[src/rtl/fetch_pc_unit.sv]
// Fetch program-counter unit: issues sequential fetch addresses, tracks in-flight
// requests in an in-order FIFO and tags them with an epoch so responses fetched
// before a redirect are discarded.
module fetch_pc_unit #(
    parameter int unsigned XLEN  = 32,
    parameter int unsigned DEPTH = 4,
    parameter int unsigned C_EXT = 1
) (
    input  logic                     clk,
    input  logic                     rst_n,
    input  logic [XLEN-1:0]          rst_addr,
    input  logic                     redir_vld,
    input  logic [XLEN-1:0]          redir_addr,
    input  logic                     stall,
    output logic                     req_vld,
    output logic [XLEN-1:0]          req_addr,
    input  logic                     req_rdy,
    input  logic                     rsp_vld,
    output logic                     out_vld,
    output logic [XLEN-1:0]          out_pc,
    output logic [$clog2(DEPTH):0]   inflight,
    output logic                     err
);

    localparam int unsigned PW = $clog2(DEPTH);
    localparam int unsigned CW = PW + 1;
    localparam int unsigned WW = XLEN - 2;

    // A PC is misaligned if it cannot start a legal instruction.
    function automatic logic misaligned(input logic [XLEN-1:0] a);
        if (C_EXT != 0) begin
            return a[0];
        end
        return |a[1:0];
    endfunction

    logic [XLEN-1:0] pc;
    logic            epoch;
    logic [PW-1:0]   wr_ptr;
    logic [PW-1:0]   rd_ptr;
    logic [XLEN-1:0] fifo_pc [DEPTH];
    logic            fifo_ep [DEPTH];

    logic            xfer;
    logic            pop;
    logic            hit;
    logic [XLEN-1:0] pc_next;

    always_comb begin
        req_vld  = !stall && !redir_vld && !err && (inflight < CW'(DEPTH));
        req_addr = pc;
        xfer     = req_vld && req_rdy;
        pop      = rsp_vld && (inflight != '0);
        hit      = pop && (fifo_ep[rd_ptr] == epoch);
        pc_next  = {pc[XLEN-1:2] + WW'(1), 2'b00};
    end

    // Control state: PC, epoch, error flag, FIFO pointers and output register.
    always_ff @(posedge clk) begin
        if (!rst_n) begin
            pc       <= rst_addr;
            epoch    <= 1'b0;
            err      <= misaligned(rst_addr);
            wr_ptr   <= '0;
            rd_ptr   <= '0;
            inflight <= '0;
            out_vld  <= 1'b0;
            out_pc   <= '0;
        end else begin
            if (redir_vld) begin
                pc    <= redir_addr;
                epoch <= ~epoch;
                err   <= misaligned(redir_addr);
            end else if (xfer) begin
                pc <= pc_next;
            end

            if (xfer) begin
                wr_ptr <= wr_ptr + PW'(1);
            end
            if (pop) begin
                rd_ptr <= rd_ptr + PW'(1);
            end

            case ({xfer, pop})
                2'b10:   inflight <= inflight + CW'(1);
                2'b01:   inflight <= inflight - CW'(1);
                default: inflight <= inflight;
            endcase

            // Epoch is compared before any same-cycle redirect toggles it.
            out_vld <= hit;
            if (hit) begin
                out_pc <= fifo_pc[rd_ptr];
            end
        end
    end

    // FIFO storage needs no reset; occupancy is tracked by the pointers.
    always_ff @(posedge clk) begin
        if (rst_n && xfer) begin
            fifo_pc[wr_ptr] <= pc;
            fifo_ep[wr_ptr] <= epoch;
        end
    end

endmodule

[config.mk]
export PLATFORM = asap7
export DESIGN_NAME = fetch_pc_unit
export DESIGN_NICKNAME = d
export VERILOG_FILES = /design/src/rtl/fetch_pc_unit.sv
export SDC_FILE = /design/constraint.sdc
export NUM_CORES = 1
export LEC_CHECK = 0
export ABC_CLOCK_PERIOD_IN_PS = 360
export BUFFER_PORTS_ARGS = -buffer_cell BUFx2_ASAP7_75t_R
export CAP_MARGIN = 20
export CELL_PAD_IN_SITES_DETAIL_PLACEMENT = 1
export CELL_PAD_IN_SITES_GLOBAL_PLACEMENT = 1
export CORE_MARGIN = 1
export CORE_UTILIZATION = 47
export CORNER = TC
export CTS_CLUSTER_DIAMETER = 10
export CTS_CLUSTER_SIZE = 10
export DETAILED_ROUTE_END_ITERATION = 7
export GPL_ROUTABILITY_DRIVEN = 0
export PLACE_DENSITY_LB_ADDON = 0.1
export SYNTH_ARGS = -nofsm -noshare
export SYNTH_HDL_FRONTEND = slang
export SYNTH_SLANG_ARGS = --single-unit
[constraint.sdc]
# times in ps, capacitances in fF
create_clock -name clk -period 360 [get_ports clk]
set_clock_uncertainty 20 [all_clocks]
set_input_delay 54 -clock clk [delete_from_list [all_inputs] [get_ports clk]]
set_output_delay 54 -clock clk [all_outputs]
set_load 1 [all_outputs]
==> summary.md, run 1 <==
| Metric | Value |
|---|---|
| Synth top area share | 40.8% |
| Status | completed |
| Die area | 392 sq um |
| WHS Endpoint | req_addr[18] |
| Fin crit period | 352 ps |
| Clock sink total | 208 |
| Via count | 11471 |
| Vias in the first global route | 10725 |
| Critical Path Max Stage Delay | 67 ps |
| Antenna Nets Post-Route | 0 |
| Total gr overflow | 0 |
| Share of layout cells above drive strength 1 | 45.8% |
| Non-Filler Instances | 1541 |
| PwrDens | 10600 nW/um^2 |
| Top layer reached by signal wires | M5 |
| Synthesized net count | 1236 |
| M4 wire len | 373 um |
| TritonCTS clock tree | done |
| First-pass GRT wire length | 5620 um |
| Wirelength per Cell | 2.38 um |
| Number of antenna diodes | 0 |
| Commonest cells in the netlist | DFFHQNx1, NAND2x1, OA21x2, INVx1, BUFx2 |
| Max VDD drop | 0.00276 V |
| Area grow syn2layout | 17.1% |
| Worst Tran Pin Value | 115 ps |
| Cell Chain, Critical Path | OR5x1 -> OR3x1 -> BUFx3 -> OR4x2 -> AND3x1 -> BUFx2 -> AOI211x1 -> BUFx2 |
| Synth warnings | 1 |
| Area contributors post-synth | DFFHQNx1, OA21x2, NAND2x1 |
| M3 WL | 1690 um |
| HP Class | input port to register |
| Simple-gate share of the synthesized area | 18.6% |
| Synth area leader | DFFHQNx1 |
| Hold Startpoint | rst_addr[18] |
| WL final | 3670 um |
| Fin Setup TNS | 0 ps |
| Cells on worst reg2reg path | 8 |
| Largest family of logic cells by synthesized area | compound AO/OA/AOI/OAI gates |
| P_leak | 0.168 uW |
| H-Tree Level Count | 1 |
| Adder-Cell Fraction of Synth Area | 0% |
| Setup crit start kind | register |
| Post-cts resize count | 0 |
| Starting Density | 47.8% |
| Root Driver | BUFx4 |
| Count leader, synth | DFFHQNx1 |
| Setup Viol. Count Final | 0 |
| Rows | 65 |
| Buffers on Ports | 139 |
| Post-DP HPWL | 2490 um |
| Max_cap viols | 0 |
| IO Pins | 140 |
| DRC violations left | 0 |
| Cell count after synthesis | 1166 |
| Cells on Worst Hold Path | 5 |
| Cell mode on critical path | BUFx2 |
| Die H | 19.8 um |
| CTS Buf Count | 24 |
| CP Max Fanout | 11 |
| Final #Nets | 1472 |
| Compound-Gate Fraction of Synth Area | 30.0% |
| Via-to-Cell Ratio | 7.44 |
| Yosys cell types | 34 |
| Multi-input logic area | 73.5 sq um |
| Setup repair after global routing missed its margin | no |
| First drt pass iteration count | 4 |
| Achievable frequency | 2840 MHz |
| Crit path DAT | 413 ps |
| XOR/XNOR Fraction of Synth Area | 0.755% |
| Core ar. | 311 sq um |
| M2 WL | 1540 um |
| Post-synth top flop | DFFHQNx1 |
| Synth Register Bits | 208 |
| Worst path required time | 421 ps |
| Register area | 60.7 sq um |
| Worst r2r src | req_addr[5] |
| FILL cells | 2290 |
| Dpl cells | 1386 |
| Rel. slew slack | 63.9% |
| Mapped Area | 149 sq um |
| Tot GR Track Use | 11.2% |
| Tcrit/Tclk final | 97.8% |
| CP Class | register to register |
| Worst skew pair latency | 97 ps |
| Final hold vios | 0 |
| Syn_area_per_cell | 0.128 sq um |
| Reg2Reg Setup Slack | 8 ps |
| Die width | 19.8 um |
| Largest net degree at the start of global routing | 67 |
| Share of flip-flops with an asynchronous set or reset | 0% |
| Sequential share of the synthesized area | 40.8% |
| Setup crit end kind | register |
| Drt first-iter violations | 228 |
| Clk buf depth | 3 |
| Crit-path slowest cell | DFFHQNx1 |
| Slew Limit Fails | 0 |
| Clock slew at reported path FFs | 16 ps |
| Reg2reg end | req_addr[26] |
==> cell usage in the layout (no fill, tap or decap), types with 2 or more instances in the layout <==
master	n
BUFx10	2
AND5x1	2
OR5x1	8
AO32x1	3
NAND2x1	174
AO21x1	31
BUFx6f	11
BUFx2	265
AO221x1	39
OR3x1	21
AO22x1	13
OR4x1	19
INVx1	149
OA21x2	155
BUFx3	46
NOR2x1	12
OAI21x1	7
XNOR2x2	7
AOI22x1	19
OA211x2	72
AND3x1	6
OA22x2	3
AOI211x1	3
BUFx4	3
AOI21x1	42
DFFHQNx1	207
OR4x2	2
BUFx8	22
AND4x1	7
OR2x2	4
AND2x2	50
==> through the flow <==
stage / util [%] / hold WS [ps] / worst slack, ps / power (uW) / cell area, sq um
after CTS: 55.9 / 2.28 / 9.14 / 1850 / 174
after floorplan: - / 32.1 / 31.0 / 1250 / 149
after global routing: 56.0 / 1.20 / 2.72 / 1900 / 174
final: 56.0 / 6.65 / 7.88 / 1850 / 174
after global placement: 51.6 / 33.3 / 25.3 / 1360 / 160
after detailed placement: 51.6 / 33.8 / 23.4 / 1360 / 160
==> report_power, final <==
group / switching, uW / internal (uW)
sequential: 67.2 / 827
combinational: 214 / 261
clock: 228 / 250
==> layer usage <==
| layer | vias to the layer above | global-route usage, % |
|---|---|---|
| M1 | 4429 | - |
| M4 | 85 | 3.21 |
| M6 | 0 | 0 |
| M3 | 644 | 22.1 |
| M7 | - | 0 |
| M2 | 6313 | 27.6 |
| M5 | 0 | 1.68 |
==> kinds of logic after synthesis <==
logic type / after synthesis
xor gates and xnor gates: 7
AOI/OAI and AO/OA: 390
DFF: 208
buffers and inverters: 254
and+or+nand+nor: 307
==> critical path, delay by kind of cell (launching register included) <==
| kind | cells | cell delay (ps) |
|---|---|---|
| flops | 1 | 67 |
| simple gates | 4 | 161 |
| compound gates | 1 | 12 |
| buf+inv | 3 | 73 |
==> flip-flops by register name, summed over array words and instances, names as in the netlist, 2 cells and up, named ones only <==
name and flops:
req_addr 32, out_pc 32, wr_ptr 2, rd_ptr 2, inflight 3, fifo_pc 128
fifo_ep 4
==> how the worst max path moves through the flow <==
stage / startpoint / endpoint / slack (ps) / depth (start not counted)
finish: req_addr[5] / req_addr[26] / 8 / 8
global route: req_addr[6] / req_addr[28] / 3 / 7
CTS: req_addr[5] / req_addr[28] / 9 / 7
detailed placement: inflight[2] / out_pc[26] / 23 / 6
global placement: inflight[2] / out_pc[29] / 25 / 6
floorplan: inflight[2] / fifo_pc[1][23] / 31 / 7
==> area by class of cell <==
type / instances / area share (%)
well taps: 130 / 2.18
clock buffers: 35 / 2.83
repair buffers: 315 / 14.2
flip-flops and latches: 208 / 34.9
inverters: 149 / 3.74
multi-input cells: 704 / 42.2
==> timing repair <==
| action | CTS | global route |
|---|---|---|
| hold endpoints to repair | 35 | 0 |
| hold buffers | 117 | 0 |
| setup buffers | 0 | 3 |
| setup endpoints to repair | 0 | 5 |
Power figures use the tool's default switching activity.
==> run 2: changes to the inputs <==
Settings changed: REMOVE_ABC_BUFFERS from default to 1.
==> run 2 against run 1 <==
Compared with the run above:
- worst setup slack improved by 3.5 ps
- die area unchanged
- non-clock buffer count decreased by 6
- critical path depth unchanged
- largest power group unchanged
==> summary.md, run 2 (same netlist as run 1, synthesis figures left out) <==
| Metric | Value |
|---|---|
| Max FFs per register | 128 |
| Setup crit start kind | register |
| CP Class | register to register |
| Die width | 19.8 um |
| Setup ws final | 11.4 ps |
| Worst Tran Pin Value | 177 ps |
| Status | completed |
| Clock slew at reported path FFs | 16 ps |
| Leading cell type in the layout, fill and taps excluded | BUFx2 |
| Crit-path slowest cell | DFFHQNx1 |
| Via count | 11484 |
| First drt pass iteration count | 4 |
| IO Pins | 140 |
| Total gr overflow | 0 |
| TritonCTS clock tree | done |
| Slew Limit Fails | 0 |
| Register area | 60.7 sq um |
| Buffers on Ports | 139 |
| CP Max Fanout | 9 |
| Top cell family by delay on the critical path | simple AND/OR/NAND/NOR gates |
| Worst setup path startpoint | inflight[2] |
| FILL cells | 2275 |
| Crit path DAT | 417 ps |
| Max VDD drop | 0.00266 V |
| Setup repair after global routing missed its margin | no |
| Tcrit/Tclk final | 96.8% |
| Final #Nets | 1466 |
| Rel. slew slack | 44.7% |
| CP bufs+invs | 4 |
| Drt first-iter violations | 290 |
| Die H | 19.8 um |
| Vias in the first global route | 10999 |
| Core ar. | 311 sq um |
| H-Tree Level Count | 1 |
| Cell mode on critical path | BUFx2 |
| Hold Startpoint | redir_addr[28] |
| Area grow syn2layout | 16.6% |
| DRC violations left | 0 |
| Setup crit end kind | register |
| Root Driver | BUFx4 |
| Post-DP HPWL | 2550 um |
| Starting Density | 47.8% |
| Most frequent cells in the layout | BUFx2, DFFHQNx1, NAND2x1 |
| First-pass GRT wire length | 5810 um |
| Tot GR Track Use | 11.7% |
| Top reg by flops | fifo_pc |
| Fin Setup TNS | 0 ps |
| Rows | 65 |
| P_leak | 0.168 uW |
| Worst r2r src | inflight[2] |
| Achievable frequency | 2870 MHz |
| Number of antenna diodes | 0 |
| Largest net degree at the start of global routing | 68 |
| Share of layout cells above drive strength 1 | 45.2% |
| Die area | 392 sq um |
| Fin crit period | 349 ps |
| Critical Path Max Stage Delay | 72 ps |
| CTS Buf Count | 24 |
| Multi-input logic area | 73.5 sq um |
| Clk buf depth | 3 |
| Final hold vios | 0 |
| # Post-CTS Setup Buffers | 0 |
| Cell Chain, Critical Path | INVx1 -> OR5x1 -> NAND2x1 -> BUFx6f -> OA211x2 -> BUFx2 -> AOI211x1 -> BUFx2 |
| Via-to-Cell Ratio | 7.53 |
| Wirelength per Cell | 2.49 um |
| PwrDens | 10500 nW/um^2 |
| Worst path required time | 429 ps |
| HP Class | input port to register |
| Antenna Nets Post-Route | 0 |
| Pre-CTS setup slack | 21.3 ps |
| WL final | 3800 um |
| Setup Viol. Count Final | 0 |
| Worst skew pair latency | 98 ps |
| Max_cap viols | 0 |
| Clock sink total | 208 |
==> run 2: cell count changes in the layout (fill, tap and decap cells not counted) <==
cell    previous run  this run
BUFx10             2         1
BUFx6f            11        12
AND2x2            50        49
BUFx24             0         1
BUFx2            265       249
AND2x4             0         1
==> run 2: routing by layer <==
metal	global-route usage, %	vias up	routed length, um
M1	-	4408	-
M2	26.3	6409	1480
M3	25.4	553	1900
M4	2.22	114	288
M5	2.40	0	127
M6	0	0	0
M7	0	-	0
==> run 2: power by group <==
part / leakage [uW] / internal, uW / total, uW / switching, uW
sequential: 0.0462 / 827 / 896 / 69.2
clock: 0.00575 / 226 / 454 / 228
combinational: 0.116 / 260 / 473 / 213
==> run 2: layout make-up <==
class | count | share of cell area, %
inverter | 149 | 3.76
clock buffer | 26 | 2.46
tap | 130 | 2.19
sequential | 208 | 35.0
timing repair buffer | 309 | 14.2
multi-input combinational | 704 | 42.4
==> run 2: tightest hold or removal path: cells and delay by family <==
kind | cells | cell delay [ps]
AO/OA/AOI/OAI | 3 | 46
buffers and inverters | 2 | 34
==> run 2: timing repair <==
item                                   in CTS  in global routing
resized for setup                           0                  1
endpoints found under the hold margin      35                  0
hold buffers                              110                  0
setup endpoints to repair                   0                  1
==> run 2: worst paths after layout <==
kind,endpoint,slack [ps],depth (start not counted)
setup reg to reg,req_addr[26],11,8
hold / removal,req_addr[28],4,5
hold reg to reg,fifo_pc[0][16],33,1
setup / recovery,req_addr[26],11,8
==> run 2: metrics by stage <==
stage	total power (uW)	instances	area, sq um	util [%]	hold WS [ps]
CTS	1830	1526	173	55.8	1.07
global placement	1360	1390	161	51.8	33.3
finish	1820	1526	173	55.8	3.75
detailed placement	1370	1390	161	51.8	33.8
floorplan	1230	1061	141	-	32.1
global route	1880	1526	173	55.8	0.0514
==> run 3: changes to the inputs <==
Settings changed: CORE_UTILIZATION 47 to 30.
==> run 3 against run 2 <==
Compared with the run above:
- sequential share of layout area decreased by 0.78 points
- largest cell class unchanged
- combinational power about the same
- highest routed layer unchanged
- non-clock buffer count decreased by 7
- largest power group unchanged
==> summary.md, run 3 (same netlist as run 1, synthesis figures left out) <==
| Metric | Value |
|---|---|
| Setup crit start kind | register |
| Cell Chain, Critical Path | INVx1 -> OR5x1 -> BUFx6f -> AND2x2 -> BUFx3 -> AO21x1 -> AOI22x1 -> BUFx2 |
| TritonCTS clock tree | done |
| Status | completed |
| Leading cell type in the layout, fill and taps excluded | BUFx2 |
| # Post-CTS Setup Buffers | 0 |
| Antenna Nets Post-Route | 0 |
| Most frequent cells in the layout | BUFx2, DFFHQNx1, NAND2x1 |
| Die H | 24.3 um |
| CTS Buf Count | 24 |
| Fin area | 177 sq um |
| Clock sink total | 208 |
| CTS Hold Buffers Added | 84 |
| Crit-path slowest cell | DFFHQNx1 |
| Vias in the first global route | 10653 |
| Clk buf depth | 3 |
| IO Pins | 140 |
| Max FFs per register | 128 |
| Top cell family by delay on the critical path | buffers and inverters |
| Setup crit end kind | register |
| Setup repair after global routing missed its margin | no |
| Post-DP Area | 163 sq um |
| Buffers on Ports | 139 |
| H-Tree Level Count | 1 |
| CP bufs+invs | 4 |
| Slew Limit Fails | 0 |
| Tot GR Track Use | 8.61% |
| DRC violations left | 0 |
| Worst Tran Pin Value | 140 ps |
| Achievable frequency | 2940 MHz |
| Total Power | 2100 uW |
| Setup Viol. Count Final | 0 |
| P_leak | 0.175 uW |
| Share of layout cells above drive strength 1 | 45.0% |
| Drt first-iter violations | 197 |
| Top reg by flops | fifo_pc |
| Rows | 82 |
| Largest net degree at the start of global routing | 52 |
| Via count | 11317 |
| Area grow syn2layout | 19.2% |
| Number of antenna diodes | 0 |
| CP Max Fanout | 15 |
| First drt pass iteration count | 4 |
| M4 wire len | 254 um |
| Post-DP HPWL | 3080 um |
| Pre-CTS setup slack | 22.9 ps |
| Max VDD drop | 0.00335 V |
| WL final | 4260 um |
| Die width | 24.3 um |
| Core ar. | 491 sq um |
| Final #Nets | 1459 |
| Worst path required time | 415 ps |
| Worst skew pair latency | 92 ps |
| Critical Path Max Stage Delay | 56 ps |
| Die area | 589 sq um |
| HP Class | input port to register |
| PwrDens | 11900 nW/um^2 |
| CP Class | register to register |
| M3 WL | 1970 um |
| Rel. slew slack | 56.1% |
| Final hold vios | 0 |
| Crit path DAT | 395 ps |
| Clock slew at reported path FFs | 12 ps |
| M2 WL | 1940 um |
| First-pass GRT wire length | 6250 um |
| Fin crit period | 340 ps |
| Starting Density | 30.3% |
| Max_cap viols | 0 |
| Wirelength per Cell | 2.74 um |
| Post-cts resize count | 0 |
| Setup ws final | 19.8 ps |
| Hold Slack | 2.60 ps |
| Via-to-Cell Ratio | 7.29 |
| Root Driver | BUFx8 |
| Tcrit/Tclk final | 94.5% |
| Total gr overflow | 0 |
-- run 3: changes by cell type in the layout (fill, tap and decap cells not counted), sizes merged --
cell  delta
BUF      -7
-- run 3: report_power, final --
| part | internal [uW] | total [uW] | switching (uW) |
|---|---|---|---|
| sequential | 832 | 900 | 67.7 |
| clock | 448 | 726 | 278 |
| combinational | 260 | 476 | 216 |
-- run 3: worst reg2reg max path, stage by stage, from the launching register on --
cell	delay (ps)
DFFHQNx1	56
INVx1	17
OR5x1	55
BUFx6f	33
AND2x2	48
BUFx3	35
AO21x1	25
AOI22x1	14
BUFx2	19
-- run 3: metrics by stage --
| step | instances | util [%] | setup TNS [ps] |
|---|---|---|---|
| 2_1_floorplan | 1061 | - | -27187 |
| 3_3_place_gp | 1442 | 33.3 | 0 |
| 3_5_place_dp | 1442 | 33.3 | 0 |
| 4_1_cts | 1552 | 36.1 | 0 |
| 5_1_grt | 1553 | 36.1 | 0 |
| 6_report | 1553 | 36.1 | 0 |
-- run 3: path summary, 6_finish.rpt --
kind                   from             end  slack, ps  cells after the start
max                     err    req_addr[16]         20                      8
min            rst_addr[25]    req_addr[25]          3                      3
max reg2reg             err    req_addr[16]         20                      8
min reg2reg  fifo_pc[0][18]  fifo_pc[0][18]         33                      1
-- run 3: layout make-up --
type                    instances  area (sq um)
inverters                     149          6.53
flip-flops and latches        208          60.7
repair buffers                302          24.1
multi-input cells             704          73.5
fillers                      2884           314
well taps                     164          4.78
clock buffers                  26          7.70
-- run 3: routing by layer --
| layer | up-vias | part of all wire [%] | GRT usage (%) |
|---|---|---|---|
| M2 | 6376 | 45 | 21.2 |
| M5 | 0 | 2.3 | 1.61 |
| M1 | 4394 | - | - |
| M6 | 0 | 0 | 0 |
| M7 | - | 0 | 0 |
| M4 | 97 | 6.0 | 1.86 |
| M3 | 450 | 46 | 17.2 |
